<file path="config.mk">
export PLATFORM = ihp-sg13g2
export DESIGN_NAME = game_clock_ctrl
export DESIGN_NICKNAME = d
export VERILOG_FILES = /design/src/rtl/scoreboard_pkg.sv /design/src/rtl/bcd_down_timer.sv /design/src/rtl/game_clock_ctrl.sv
export SDC_FILE = /design/constraint.sdc
export NUM_CORES = 1
export LEC_CHECK = 0
export ABC_AREA = 1
export BUFFER_PORTS_ARGS = -buffer_cell sg13g2_buf_1
export CAP_MARGIN = 20
export CORE_ASPECT_RATIO = 0.7
export CORE_MARGIN = 20
export CORE_UTILIZATION = 50
export DETAILED_ROUTE_END_ITERATION = 16
export HOLD_SLACK_MARGIN = 0.08
export PLACE_DENSITY = 0.72
export SYNTH_ARGS = -nofsm -noshare
export SYNTH_HDL_FRONTEND = slang
export SYNTH_SLANG_ARGS = --single-unit
</file>
<file path="constraint.sdc">
create_clock -name clk -period 2.07 [get_ports clk]
set_clock_uncertainty 0.2 [all_clocks]
set_input_delay 0.3105 -clock clk [delete_from_list [all_inputs] [get_ports clk]]
set_output_delay 0.3105 -clock clk [all_outputs]
set_load 0.1 [all_outputs]
</file>
<file path="src/rtl/scoreboard_pkg.sv">
// rtl/scoreboard_pkg.sv - shared state type, digit width and prescaler sizing for the game clock
package scoreboard_pkg;

  localparam int BCD_W = 4;

  typedef enum logic [2:0] {
    S_IDLE,
    S_RUN,
    S_PAUSE,
    S_PEND,
    S_OVER
  } state_t;

  function automatic int presc_w(input int hz);
    return (hz > 1) ? $clog2(hz) : 1;
  endfunction

endpackage

</file>
<file path="src/rtl/bcd_down_timer.sv">
// rtl/bcd_down_timer.sv - four-digit BCD mm:ss down counter with load and zero detect
module bcd_down_timer
  import scoreboard_pkg::*;
#(
  parameter int PERIOD_MIN = 12
) (
  input  logic             clk,
  input  logic             reset,
  input  logic             i_load,
  input  logic             i_dec,
  output logic [BCD_W-1:0] o_min_tens,
  output logic [BCD_W-1:0] o_min_ones,
  output logic [BCD_W-1:0] o_sec_tens,
  output logic [BCD_W-1:0] o_sec_ones,
  output logic             o_zero
);

  localparam logic [BCD_W-1:0] LD_MT = BCD_W'(PERIOD_MIN / 10);
  localparam logic [BCD_W-1:0] LD_MO = BCD_W'(PERIOD_MIN % 10);

  logic [BCD_W-1:0] r_mt, r_mo, r_st, r_so;

  assign o_zero     = (r_mt == '0) && (r_mo == '0) && (r_st == '0) && (r_so == '0);
  assign o_min_tens = r_mt;
  assign o_min_ones = r_mo;
  assign o_sec_tens = r_st;
  assign o_sec_ones = r_so;

  // Borrow ripples right to left; the zero guard keeps 00:00 sticky.
  always_ff @(posedge clk or negedge reset) begin
    if (!reset) begin
      r_mt <= LD_MT;
      r_mo <= LD_MO;
      r_st <= '0;
      r_so <= '0;
    end else if (i_load) begin
      r_mt <= LD_MT;
      r_mo <= LD_MO;
      r_st <= '0;
      r_so <= '0;
    end else if (i_dec && !o_zero) begin
      if (r_so != '0) begin
        r_so <= r_so - 1'b1;
      end else begin
        r_so <= BCD_W'(9);
        if (r_st != '0) begin
          r_st <= r_st - 1'b1;
        end else begin
          r_st <= BCD_W'(5);
          if (r_mo != '0) begin
            r_mo <= r_mo - 1'b1;
          end else begin
            r_mo <= BCD_W'(9);
            r_mt <= r_mt - 1'b1;
          end
        end
      end
    end
  end

endmodule

</file>
<file path="src/rtl/game_clock_ctrl.sv">
// rtl/game_clock_ctrl.sv - period clock sequencer: run/pause FSM, prescaler, period count and horn
module game_clock_ctrl
  import scoreboard_pkg::*;
#(
  parameter int CLK_HZ      = 50_000_000,
  parameter int PERIOD_MIN  = 12,
  parameter int NUM_PERIODS = 4
) (
  input  logic       clk,
  input  logic       reset,
  input  logic       start_stop,
  output logic [3:0] min_tens,
  output logic [3:0] min_ones,
  output logic [3:0] sec_tens,
  output logic [3:0] sec_ones,
  output logic [2:0] period,
  output logic       running,
  output logic       period_end,
  output logic       game_over,
  output logic       buzz
);

  localparam int            PW          = presc_w(CLK_HZ);
  localparam logic [PW-1:0] PRESC_MAX   = PW'(CLK_HZ - 1);
  localparam logic [2:0]    LAST_PERIOD = 3'(NUM_PERIODS);

  state_t        r_state, w_next;
  logic [PW-1:0] r_presc, r_buzz_cnt;
  logic [2:0]    r_period;
  logic          r_running, r_period_end, r_game_over, r_buzz;
  logic          w_tick, w_last_tick, w_reload, w_zero;

  bcd_down_timer #(.PERIOD_MIN(PERIOD_MIN)) u_timer (
    .clk        (clk),
    .reset      (reset),
    .i_load     (w_reload),
    .i_dec      (w_tick),
    .o_min_tens (min_tens),
    .o_min_ones (min_ones),
    .o_sec_tens (sec_tens),
    .o_sec_ones (sec_ones),
    .o_zero     (w_zero)
  );

  assign w_tick      = (r_state == S_RUN) && (r_presc == PRESC_MAX) && !w_zero;
  // The tick that turns 00:01 into 00:00 moves the FSM on the same edge as the digits.
  assign w_last_tick = w_tick && (min_tens == 4'd0) && (min_ones == 4'd0) &&
                       (sec_tens == 4'd0) && (sec_ones == 4'd1);
  assign w_reload    = (r_state == S_PEND) && start_stop;

  always_comb begin
    w_next = r_state;
    case (r_state)
      S_IDLE:  if (start_stop) w_next = S_RUN;
      S_RUN: begin
        if (w_last_tick)     w_next = (r_period < LAST_PERIOD) ? S_PEND : S_OVER;
        else if (start_stop) w_next = S_PAUSE;
      end
      S_PAUSE: if (start_stop) w_next = S_RUN;
      S_PEND:  if (start_stop) w_next = S_RUN;
      S_OVER:  w_next = S_OVER;
      default: w_next = S_IDLE;
    endcase
  end

  always_ff @(posedge clk or negedge reset) begin
    if (!reset) begin
      r_state      <= S_IDLE;
      r_running    <= 1'b0;
      r_game_over  <= 1'b0;
      r_period_end <= 1'b0;
      r_period     <= 3'd1;
    end else begin
      r_state      <= w_next;
      r_running    <= (w_next == S_RUN);
      r_game_over  <= (w_next == S_OVER);
      r_period_end <= w_last_tick;
      if (w_reload) r_period <= r_period + 3'd1;
    end
  end

  // PAUSE holds the count so a resumed second keeps its elapsed fraction.
  always_ff @(posedge clk or negedge reset) begin
    if (!reset) begin
      r_presc <= '0;
    end else if (r_state == S_RUN) begin
      r_presc <= w_tick ? '0 : r_presc + 1'b1;
    end else if (r_state != S_PAUSE) begin
      r_presc <= '0;
    end
  end

  always_ff @(posedge clk or negedge reset) begin
    if (!reset) begin
      r_buzz     <= 1'b0;
      r_buzz_cnt <= '0;
    end else if (w_last_tick) begin
      r_buzz     <= 1'b1;
      r_buzz_cnt <= PRESC_MAX;
    end else if (r_buzz) begin
      if (r_buzz_cnt == '0) r_buzz <= 1'b0;
      else                  r_buzz_cnt <= r_buzz_cnt - 1'b1;
    end
  end

  assign period     = r_period;
  assign running    = r_running;
  assign period_end = r_period_end;
  assign game_over  = r_game_over;
  assign buzz       = r_buzz;

endmodule

</file>
# After elaboration in Yosys (flattened, before gate mapping)
# Index checks and enable logic that the tools add are counted.
[totals]
in_bits = 3
elab_cells = 93
reg_bits = 78
[classes]
n_eq_ne = 13
order_cmp = 1
reduce_logical = 29
add_sub_neg = 7
n_mux = 31
[ops]
columns = ["operator", "n"]
rows = [
  ["$mux W26", 6],
  ["$mux W4", 17],
  ["$add A26 B1 Y26 const B", 1],
  ["$eq A26 B26 Y1 const B", 1],
  ["$logic_not A26 Y1", 1],
  ["$sub A26 B1 Y26 const B", 1],
  ["$logic_not A4 Y1", 4],
  ["$sub A4 B1 Y4 const B", 4],
  ["$mux W3", 4],
  ["$reduce_bool A4 Y1", 3],
  ["$logic_and A1 B1 Y1", 11],
  ["$pmux W3 S3", 1],
  ["$eq A3 B1 Y1 const B", 2],
  ["$eq A3 B2 Y1 const B", 2],
  ["$eq A3 B3 Y1 const B", 2],
  ["$ne A2 B1 Y1 const B", 3],
  ["$reduce_bool A2 Y1", 3],
  ["$eq A4 B1 Y1 const B", 1],
  ["$reduce_and A2 Y1", 2],
  ["$reduce_and A4 Y1", 1],
  ["$add A3 B1 Y3 const B", 1],
  ["$logic_not A3 Y1", 1],
  ["$lt A3 B3 Y1 const B", 1],
  ["$mux W1", 3],
  ["other kinds (5)", 5],
]

# Longest topological paths before layout
# Gate-level depths: netlist (run 1).
[depth]
ltp_word = 13
ltp_mapped = 17
ltp_nobuf = 17

# By module
# A second synthesis (run 1) with hierarchy kept.
[hier_totals]
cells_unflattened = 570
area_unflattened_um2 = 7919.8
[by_module_without_submodules]
columns = ["mod", "area_each_um2", "seq_area_each_um2", "instances", "cells_each"]
rows = [
  ["game_clock_ctrl", 6194.3, 2988.3, 1, 442],
  ["bcd_down_timer", 1725.5, 783.8, 1, 128],
]

# Worst setup path before layout (run 1)
# OpenSTA, ideal clock, no wires.
[synth_timing]
kind = "register to register"
from = "register u_timer.r_mo[0] (netlist: u_timer.o_min_ones[0])"
to = "register u_timer.r_mt[1] (netlist: u_timer.o_min_tens[1])"
arrival_time_ns = 1.961
required_time_ns = 1.747
path_buffers = 0
path_stages_with_launch = 17
period_less_slack_ns = 2.283
setup_ns = 0.123
path_slack_ns = -0.213
path_cell_list = "dfrbpq_1 > nor2_1 > inv_1 > nor2_1 > inv_1 > nor2_1 > nand4_1 > nand4_1 > nand2_1 > inv_1 > nor2_1 > nand2_1 > inv_1 > o21ai_1 > a21oi_1 > nand2b_1 > o21ai_1"
[synth_between]
elab_chain_cells = 9
word_cells_on_any_way = 11
classes_between = "eq/ne (1); reduce/logical (10)"
[synth_rtl]
columns = ["item", "line_no", "rtl"]
rows = [
  ["from (decl)", "bcd_down_timer.sv:21", "logic [BCD_W-1:0] r_mt, r_mo, r_st, r_so;"],
  ["from (signal assigned)", "bcd_down_timer.sv:51", "r_mo <= r_mo - 1'b1;"],
  ["$logic_not A4 Y1", "bcd_down_timer.sv:23", "assign o_zero = (r_mt == '0) && (r_mo == '0) && (r_st == '0) && (r_so == '0);"],
  ["$logic_and A1 B1 Y1 (3 in a row)", "bcd_down_timer.sv:23", ""],
  ["$logic_not A1 Y1", "bcd_down_timer.sv:41, game_clock_ctrl.sv:45", ""],
  ["$logic_and A1 B1 Y1", "game_clock_ctrl.sv:45", "assign w_tick = (r_state == S_RUN) && (r_presc == PRESC_MAX) && !w_zero;"],
  ["$logic_and A1 B1 Y1", "bcd_down_timer.sv:41", "end else if (i_dec && !o_zero) begin"],
  ["$reduce_bool A2 Y1 (no line)", "--", ""],
  ["$reduce_and A4 Y1 (no line) (*)", "--", ""],
  ["to (signal assigned)", "bcd_down_timer.sv:54", "r_mt <= r_mt - 1'b1;"],
  ["to (decl)", "bcd_down_timer.sv:21", ""],
]
# Mark *: on every way between the ends. The rest lies on a longest branch, timed or not.
# A chain may end at the register's enable or synchronous reset.

# Final worst setup path (run 1)
[layout_timing]
from = "register r_state[0]"
to = "register u_timer.r_mt[2] (netlist: u_timer.o_min_tens[2])"
[layout_between]
elab_chain_cells = 6
word_cells_on_any_way = 12
classes_between = "eq/ne (5); mux (1); reduce/logical (6)"
[layout_rtl]
columns = ["item", "line_no", "rtl"]
rows = [
  ["from (decl)", "game_clock_ctrl.sv:27", "state_t r_state, w_next;"],
  ["from (signal assigned)", "game_clock_ctrl.sv:74", "r_state <= w_next;"],
  ["$eq A3 B1 Y1", "game_clock_ctrl.sv:45", ""],
  ["$logic_and A1 B1 Y1 (2 in a row)", "game_clock_ctrl.sv:45", ""],
  ["$logic_and A1 B1 Y1", "bcd_down_timer.sv:41", ""],
  ["$reduce_bool A2 Y1 (no line)", "--", ""],
  ["$reduce_and A4 Y1 (no line)", "--", ""],
]
# Several ways; a longest one is shown, not always the timed one.

==> flow_summary.json, run 1 <==
{
  "cap_violations": 0,
  "grt_pass1_vias": 3943,
  "post-place-ws_ns": -0.0403,
  "setup_viol_count_final": 0,
  "drv_fanout": 1,
  "slew_violations": 0,
  "r2r_cells": 14,
  "core_sq_um": 14400,
  "worstSkewPairLatency_ns": 0.29,
  "status": "finished, violations left",
  "synth.avg_cell_area_sq_um": 14.1,
  "fin_nets": 656,
  "gp_congestion": 0.509,
  "slew_headroom_pct": 82.5,
  "crit_type": "flop to flop",
  "worstPathArrival_ns": 1.95,
  "tap-cell-count": 0,
  "ant_nets": 0,
  "drive_gt1_share_pct": 11.2,
  "first_pass_iters": 4,
  "die_w_um": 187,
  "ys_types": 27,
  "grt_pass1_wl_um": 23500,
  "synth-seq-cells": 77,
  "rows": 26,
  "finalCritPeriodShare_pct": 95.2,
  "cts_tree": "done",
  "antenna_found_initial": 0,
  "cp.required_ns": 2.05,
  "post-route-min-period_ns": 1.97,
  "antenna_cells": 0,
  "synth_cells": 538,
  "clockBufferDepth": 2,
  "cp-endpoint": "u_timer.o_min_tens[2]$_DFFE_PN0P_",
  "drt_iter0_drc": 299,
  "ys_seq_area_share_pct": 49.7,
  "cts-root-buf": "buf_8",
  "post-route-drc-count": 0,
  "worst_pin_slew_ns": 0.438,
  "vias": 3954,
  "rsz0062_at_grt": "true",
  "clock.fmax_ghz": 0.507,
  "fin_setup_tns_ns": 0,
  "cts_sinks": 77,
  "hp-class": "flop to flop",
  "r2r-start": "r_state[0]$_DFF_PN0_",
  "die_h_um": 143,
  "cts_made_buffers": 17,
  "start_util_pct": 52.6,
  "p_per_area_nw_per_um2": 577,
  "wl_um": 14600,
  "ios": 26,
  "max-vdd-ir-drop_mv": 22.2,
  "vias_per_cell": 5.97,
  "layout_setup_ws_ns": 0.0990,
  "worst_setup_path_start_kind": "flop",
  "hpwlAfterDp_um": 10700,
  "grt_overflow_total": 0,
  "cp_max_fo": 4,
  "wire_per_inst_um": 22.1,
  "reg2reg_slack_ns": 0.1,
  "synth-warning-count": 1,
  "io_buffers": 25,
  "area_growth_pct": 21.8,
  "h-tree-depth": 4,
  "r2r_end": "u_timer.o_min_tens[2]$_DFFE_PN0P_",
  "die_area_sq_um": 26800,
  "startpoint": "r_state[0]$_DFF_PN0_",
  "total_leakage_power_nw": 379,
  "endpoint_kind": "flop",
  "grt_max_degree": 17,
  "violations": "fanout limit",
  "hold_viol_final": 0,
  "syn_nets": 541,
  "grt_use_total_pct": 7.46,
  "syn_area_sq_um": 7600,
  "clk_pin_slew_ns": 0.03
}
-- metal layers --
metal | part of all wire [%] | routed length (um) | global-route usage, %
Metal2 | 50 | 7310 | 18.2
Metal3 | 47 | 6870 | 12.4
Metal5 | 0 | 0 | 0
Metal4 | 2.9 | 431 | 0.0697
-- registers in the layout, indices dropped and copies added, names as in the netlist, 2 cells and up --
signal / count
period: 3
r_buzz_cnt: 26
r_presc: 26
r_state: 2
u_timer.o_min_ones: 4
u_timer.o_min_tens: 4
u_timer.o_sec_ones: 4
u_timer.o_sec_tens: 4
-- layout make-up --
cell class	instances	area, sq um
Sequential cell	77	3780
Inverter	83	457
Timing Repair Buffer	111	865
Clock buffer	25	807
Fill cell	745	5180
Clock inverter	3	16.3
Multi-Input combinational cell	363	3320
-- stage by stage --
step | util (%) | hold WS, ns | power, mW | cell area [sq um] | instances
finish | 64.1 | 0.0824 | 5.33 | 9250 | 662
global placement | 56.8 | 0.0753 | 3.59 | 8190 | 617
detailed placement | 56.9 | 0.0756 | 3.62 | 8210 | 619
floorplan | - | 0.0644 | 3.33 | 7610 | 538
CTS | 62.8 | 0.0837 | 5.35 | 9070 | 650
global route | 64.1 | 0.103 | 5.53 | 9250 | 662
-- cell families after synthesis --
logic type,Yosys count,share of synthesized area [%]
compound gates,69,8.46
xor+xnor,12,2.29
buf+inv,98,7.76
flops,77,49.7
simple gates,282,31.8
-- synthesized netlist by cell type (all sizes together) --
master / n / share of area, %
buf: 15 / 1.8
nand2b: 4 / 0.48
a22oi: 1 / 0.14
a21o: 4 / 0.67
or2: 1 / 0.12
nand3: 54 / 6.5
nor4: 8 / 1.1
nor2: 51 / 4.9
and3: 2 / 0.33
nand3b: 5 / 0.84
o21ai: 38 / 4.5
inv: 83 / 5.9
nor2b: 7 / 0.84
dfrbpq: 77 / 50
nor3: 21 / 2.8
nand4: 21 / 3.0
xnor2: 11 / 2.1
and2: 2 / 0.24
xor2: 1 / 0.19
a21oi: 26 / 3.1
nand2: 106 / 11
-- worst min path at each step --
stage                                   endpoint  slack [ns]                         startpoint  cells past startpoint
4_1_cts        u_timer.o_sec_tens[3]$_DFFE_PN0P_        0.08  u_timer.o_sec_tens[3]$_DFFE_PN0P_                      2
3_3_place_gp   u_timer.o_min_tens[3]$_DFFE_PN0P_        0.08  u_timer.o_min_tens[3]$_DFFE_PN0P_                      1
6_report       u_timer.o_sec_tens[3]$_DFFE_PN0P_        0.08  u_timer.o_sec_tens[3]$_DFFE_PN0P_                      2
3_5_place_dp   u_timer.o_sec_tens[3]$_DFFE_PN0P_        0.08  u_timer.o_sec_tens[3]$_DFFE_PN0P_                      2
2_1_floorplan             r_presc[2]$_DFFE_PN0P_        0.06             r_presc[2]$_DFFE_PN0P_                      2
5_1_grt        u_timer.o_min_tens[3]$_DFFE_PN0P_        0.10  u_timer.o_min_tens[3]$_DFFE_PN0P_                      1
-- where the power goes --
group          internal [mW]  switching (mW)
logic                  0.238           0.993
clock network           1.20           0.507
registers               2.30          0.0964
total                   3.74            1.60
-- placed cells by master, fill, tap and decap left out, types with 16 or more instances in the layout --
| master | n |
|---|---|
| nand2_2 | 16 |
| buf_1 | 104 |
| inv_1 | 83 |
| nor3_1 | 16 |
| nand2_1 | 90 |
| nor2_1 | 43 |
| o21ai_1 | 38 |
| nand3_1 | 54 |
| buf_16 | 16 |
| a21oi_1 | 26 |
| nand4_1 | 21 |
| dfrbpq_1 | 70 |
-- critical path, cell delays in order, from the launching register on --
cell      delay (ns)
dfrbpq_1        0.20
inv_1           0.09
nor2_1          0.13
nand2_1         0.12
nor4_1          0.16
nand4_1         0.14
buf_2           0.12
nand2_1         0.05
inv_1           0.04
nor2_1          0.07
nand2_1         0.08
inv_1           0.08
nand3_1         0.18
a21oi_1         0.11
a21o_1          0.09
-- repair_timing --
action | in CTS | in global routing
hold buffers | 1 | 0
setup buffers | 2 | 12
gates resized for setup | 1 | 22
hold endpoints to repair | 1 | 0
pin swaps | 1 | 4
endpoints found under the setup margin | 4 | 47
Note: power is estimated with default switching activity, not from simulation.
==> run 2, diff against run 1 <==
CTS_BUF_LIST = sg13g2_buf_8   (was default)
==> flow_summary.json, run 2 (same netlist as run 1, synthesis figures left out) <==
{
  "fin_hold_ws_ns": 0.0876,
  "tap-cell-count": 0,
  "slew_headroom_pct": 82.7,
  "worst_setup_path_start_kind": "flop",
  "die_w_um": 187,
  "status": "finished, violations left",
  "total_leakage_power_nw": 390,
  "post-route-drc-count": 0,
  "grt_overflow_total": 0,
  "swShare_pct": 32.1,
  "reg.largest.list": "r_buzz_cnt x26, r_presc x26",
  "clk_pin_slew_ns": 0.03,
  "netSwitchingPower_mw": 1.49,
  "worstSkewPairLatency_ns": 0.23,
  "dp.cells": 619,
  "cp-endpoint": "r_buzz_cnt[20]$_DFFE_PN0P_",
  "area_growth_pct": 17.0,
  "h-tree-depth": 4,
  "antenna_cells": 0,
  "hp-class": "flop to flop",
  "pwr-share-comb_pct": 26.4,
  "reg2reg_slack_ns": 0.16,
  "cts_sinks": 77,
  "post-place-ws_ns": -0.0403,
  "setup_viol_count_final": 0,
  "r2r_cells": 14,
  "endpoint_kind": "flop",
  "fin_area_sq_um": 8890,
  "slew_violations": 0,
  "ios": 26,
  "drv_fanout": 1,
  "rsz0062_at_grt": "true",
  "ant_nets": 0,
  "finalCritPeriodShare_pct": 92.3,
  "violations": "fanout limit",
  "gp_congestion": 0.509,
  "final_cell_mix": "buf_1 (95), inv_1 (90), nand2_1 (90), dfrbpq_1 (68), nand3_1 (54)",
  "p_clk_share_pct": 22.0,
  "rows": 26,
  "hpwlAfterDp_um": 10700,
  "fin_cells": 660,
  "worst_pin_slew_ns": 0.433,
  "grt_use_total_pct": 7.28,
  "first_pass_iters": 5,
  "cp.required_ns": 1.98,
  "drt_iter0_drc": 247,
  "r2r_end": "r_buzz_cnt[20]$_DFFE_PN0P_",
  "cts-root-buf": "buf_8",
  "r2r-start": "r_presc[1]$_DFFE_PN0P_",
  "worstPathArrival_ns": 1.82,
  "p_per_area_nw_per_um2": 521,
  "clockBufferDepth": 2,
  "core_sq_um": 14400,
  "post-route-min-period_ns": 1.91,
  "grt_max_degree": 17,
  "crit_type": "flop to flop",
  "cp_max_fo": 6,
  "vias_per_cell": 6.04,
  "wire_per_inst_um": 21.5,
  "cap_violations": 0,
  "cts_made_buffers": 17,
  "layout_setup_ws_ns": 0.160,
  "placed_cell_area_sq_um": 8210,
  "fin_nets": 654,
  "vias": 3987,
  "drive_gt1_share_pct": 11.5,
  "die_h_um": 143,
  "io_buffers": 25,
  "wl_um": 14200,
  "start_util_pct": 52.6,
  "antenna_found_initial": 0,
  "max-vdd-ir-drop_mv": 8.59,
  "p_int_mw": 3.14,
  "grt_pass1_wl_um": 23000,
  "cts_tree": "done",
  "hold_viol_final": 0,
  "p_seq_share_pct": 51.6,
  "clock.fmax_ghz": 0.524,
  "startpoint": "r_presc[1]$_DFFE_PN0P_",
  "final_common_cell": "buf_1",
  "die_area_sq_um": 26800,
  "grt_pass1_vias": 3924
}
==> run 2: cell count changes in the layout (fill, tap and decap cells not counted) <==
cell | previous run | this run
inv_2 | 3 | 4
buf_16 | 16 | 0
inv_1 | 83 | 90
buf_1 | 104 | 95
dfrbpq_1 | 70 | 68
nor2b_2 | 2 | 0
buf_8 | 2 | 19
nor3_2 | 5 | 6
nor3_1 | 16 | 15
buf_2 | 11 | 10
dlygate4sd3_1 | 1 | 0
dfrbpq_2 | 7 | 9
nor2b_1 | 5 | 7
==> run 2: power groups by stage <==
stage	sequential [mW]	clock, mW	combinational [mW]
6_report	2.39	1.02	1.22
5_1_grt	2.41	1.09	1.32
3_5_place_dp	2.41	0	1.21
2_1_floorplan	2.81	0	0.515
3_3_place_gp	2.40	0	1.19
4_1_cts	2.39	1.04	1.22
==> run 2: timing repair <==
| action | 4_1_cts | 5_1_grt |
|---|---|---|
| endpoints found under the setup margin | 4 | 46 |
| pin swaps | 0 | 4 |
| setup buffers | 0 | 13 |
| resized for setup | 1 | 27 |
| hold buffers | 0 | 0 |
==> run 2: how the worst min path moves through the flow <==
stage                                            from                                end  slack (ns)  cells after the start
floorplan                      r_presc[2]$_DFFE_PN0P_             r_presc[2]$_DFFE_PN0P_        0.06                      2
global placement    u_timer.o_min_tens[3]$_DFFE_PN0P_  u_timer.o_min_tens[3]$_DFFE_PN0P_        0.08                      1
detailed placement  u_timer.o_sec_tens[3]$_DFFE_PN0P_  u_timer.o_sec_tens[3]$_DFFE_PN0P_        0.08                      2
CTS                 u_timer.o_sec_tens[3]$_DFFE_PN0P_  u_timer.o_sec_tens[3]$_DFFE_PN0P_        0.08                      2
global route        u_timer.o_min_tens[3]$_DFFE_PN0P_  u_timer.o_min_tens[3]$_DFFE_PN0P_        0.10                      1
finish              u_timer.o_sec_tens[3]$_DFFE_PN0P_  u_timer.o_sec_tens[3]$_DFFE_PN0P_        0.09                      2
==> run 2: worst max-delay path, stage by stage (launching register included) <==
cell and delay (ns):
dfrbpq_1 0.20, nand2_2 0.07, nor2_1 0.07, nand4_1 0.15
nor2_2 0.12, buf_1 0.09, nand3_1 0.09, nor4_2 0.21
nand2_1 0.10, nor2b_1 0.11, inv_2 0.10, nand2_2 0.08
buf_4 0.13, nand2_2 0.05, nand2_1 0.03
==> run 2: layout make-up <==
class / count / area [sq um]
clock inverter: 11 / 59.9
timing repair buffer: 109 / 856
sequential: 77 / 3790
inverter: 83 / 459
multi-input combinational: 363 / 3320
fill: 774 / 5550
clock buffer: 17 / 401
==> run 2: per-stage QoR <==
step / utilization (%) / TNS (ns) / power [mW]
2_1_floorplan: - / -2.11 / 3.33
3_3_place_gp: 56.8 / 0 / 3.59
3_5_place_dp: 56.9 / -0.0812 / 3.62
4_1_cts: 60.1 / 0 / 4.64
5_1_grt: 61.6 / -0.0732 / 4.82
6_report: 61.6 / 0 / 4.63
==> run 2: metal layers <==
layer,up-vias,wire length [um],track usage (%)
Metal1,2063,-,-
Metal5,-,12,0
Metal4,2,518,0.0697
Metal3,113,6810,12.6
Metal2,1809,6840,17.1
==> run 3, diff against run 2 <==
CORE_UTILIZATION = 45   (was 50)
PLACE_DENSITY = 0.66   (was 0.72)
==> flow_summary.json, run 3 (same netlist as run 1, synthesis figures left out) <==
{
  "fin_cells": 652,
  "dp.cells": 614,
  "setup_viol_count_final": 0,
  "die_w_um": 195,
  "r2r_end": "r_buzz_cnt[12]$_DFFE_PN0P_",
  "worst_setup_path_start_kind": "flop",
  "rsz0062_at_grt": "true",
  "cp_max_fo": 8,
  "clockBufferDepth": 2,
  "grt_pass1_wl_um": 23100,
  "crit_type": "flop to flop",
  "ant_nets": 0,
  "crit_path_max_incr_delay_ns": 0.19,
  "cap_violations": 0,
  "cp.required_ns": 1.98,
  "fin_nets": 642,
  "worstSkewPairLatency_ns": 0.23,
  "wl_um": 14000,
  "worstPathArrival_ns": 1.92,
  "hp-class": "flop to flop",
  "postCtsHoldBufs": 0,
  "drt-metal2-wl_um": 7040,
  "crit_buf_inv": 2,
  "final_common_cell": "inv_1",
  "grt_pass1_vias": 3970,
  "timing.hold.worst_path_depth": 2,
  "violations": "fanout limit",
  "antenna_cells": 0,
  "h-tree-depth": 4,
  "endpoint_kind": "flop",
  "io_buffers": 25,
  "clk_pin_slew_ns": 0.03,
  "drive_gt1_share_pct": 12.7,
  "crit_path_top_delay_cell": "dfrbpq_2",
  "hold_viol_final": 0,
  "area_growth_pct": 16.3,
  "cp_cell_sequence": "nor2_2, nand4_1, nor3_2, nand4_1, nor3_2, nand4_1, nor3_2, nand3_1, buf_1, buf_2, nand3_1, nand2_1, nand2_1",
  "wire_per_inst_um": 21.5,
  "fillers": 951,
  "grt_max_degree": 17,
  "slew_headroom_pct": 83.0,
  "core_sq_um": 16400,
  "vias_per_cell": 5.84,
  "r2r_cells": 13,
  "post-route-drc-count": 0,
  "total_leakage_power_nw": 512,
  "critPathTopFamily": "simple AND/OR/NAND/NOR gates",
  "grt_use_total_pct": 6.75,
  "drv_fanout": 1,
  "antenna_found_initial": 0,
  "cts_made_buffers": 17,
  "power.total_mw": 4.65,
  "post-route-min-period_ns": 2.01,
  "cts_sinks": 77,
  "max-vdd-ir-drop_mv": 4.25,
  "p_per_area_nw_per_um2": 527,
  "grt_overflow_total": 0,
  "reg2reg_slack_ns": 0.06,
  "clock.fmax_ghz": 0.498,
  "top_layer_used": "Metal5",
  "first_pass_iters": 4,
  "hold_start": "r_presc[2]$_DFFE_PN0P_",
  "cts_tree": "done",
  "tap-cell-count": 0,
  "die_h_um": 149,
  "gp_congestion": 0.507,
  "finalCritPeriodShare_pct": 97.0,
  "slew_violations": 0,
  "min_to": "r_presc[2]$_DFFE_PN0P_",
  "status": "finished, violations left",
  "worst_pin_slew_ns": 0.426,
  "rows": 28,
  "start_util_pct": 46.3,
  "final_cell_mix": "inv_1 (95), buf_1 (85), nand2_1 (78), dfrbpq_1 (68), nand3_1 (54)",
  "reg.largest.list": "r_buzz_cnt x26, r_presc x26",
  "drt_iter0_drc": 196,
  "die_area_sq_um": 29000,
  "dr_wl_metal3_um": 6620,
  "r2r-start": "r_buzz_cnt[0]$_DFFE_PN0P_",
  "vias": 3810,
  "wl_metal4_um": 318,
  "hpwlAfterDp_um": 10500,
  "cts-root-buf": "buf_8",
  "ios": 26
}
run 3: cell type report:
cell class | instances | area, sq um | area share [%]
repair buffers | 97 | 755 | 8.55
flip-flops and latches | 77 | 3790 | 42.9
clock inverters | 15 | 81.6 | 0.925
multi-input cells | 363 | 3350 | 37.9
inverters | 83 | 457 | 5.18
clock buffers | 17 | 401 | 4.54
run 3: timing repair:
action | in CTS | in global routing
setup endpoints to repair | 14 | 48
pin swaps | 0 | 10
gates resized for setup | 2 | 36
gates cloned | 0 | 0
setup buffers | 0 | 6
run 3: worst max-delay path by stage:
stage | from | endpoint | slack (ns) | depth (start not counted)
global placement | r_presc[1]$_DFFE_PN0P_ | r_presc[21]$_DFFE_PN0P_ | 0.005 | 14
finish | r_buzz_cnt[0]$_DFFE_PN0P_ | r_buzz_cnt[12]$_DFFE_PN0P_ | 0.06 | 13
global route | r_buzz_cnt[0]$_DFFE_PN0P_ | r_buzz_cnt[22]$_DFFE_PN0P_ | -0.10 | 13
CTS | r_presc[1]$_DFFE_PN0P_ | r_presc[21]$_DFFE_PN0P_ | 0.005 | 14
floorplan | r_buzz_cnt[0]$_DFFE_PN0P_ | r_buzz_cnt[15]$_DFFE_PN0P_ | -0.11 | 14
detailed placement | r_presc[1]$_DFFE_PN0P_ | r_presc[21]$_DFFE_PN0P_ | -0.05 | 14
run 3: worst reg2reg max path, stage delays in order (launching register included):
cell      delay [ns]
dfrbpq_2        0.19
nor2_2          0.07
nand4_1         0.16
nor3_2          0.12
nand4_1         0.17
nor3_2          0.11
nand4_1         0.18
nor3_2          0.13
nand3_1         0.14
buf_1           0.13
buf_2           0.13
nand3_1         0.05
nand2_1         0.07
nand2_1         0.05
run 3: stage by stage:
step / area (sq um) / hold WS [ns] / utilization, % / setup WS (ns) / TNS, ns
finish: 8830 / 0.0888 / 53.8 / 0.0614 / 0
global route: 8830 / 0.0943 / 53.8 / -0.104 / -1.78
CTS: 8650 / 0.0919 / 52.7 / 0.00484 / 0
detailed placement: 8160 / 0.0855 / 49.7 / -0.0497 / -0.140
global placement: 8150 / 0.0796 / 49.7 / 0.00466 / 0
floorplan: 7610 / 0.0644 / - / -0.106 / -2.11
run 3: per-layer routing:
layer / vias to the layer above / global-route usage, %
Metal1: 2032 / -
Metal2: 1704 / 15.9
Metal3: 72 / 11.6
Metal4: 2 / 0
Metal5: - / 0
run 3: report_power, final:
part | switching, mW | internal [mW] | total (mW)
logic | 0.979 | 0.236 | 1.22
registers | 0.0936 | 2.30 | 2.39
clock network | 0.425 | 0.619 | 1.04
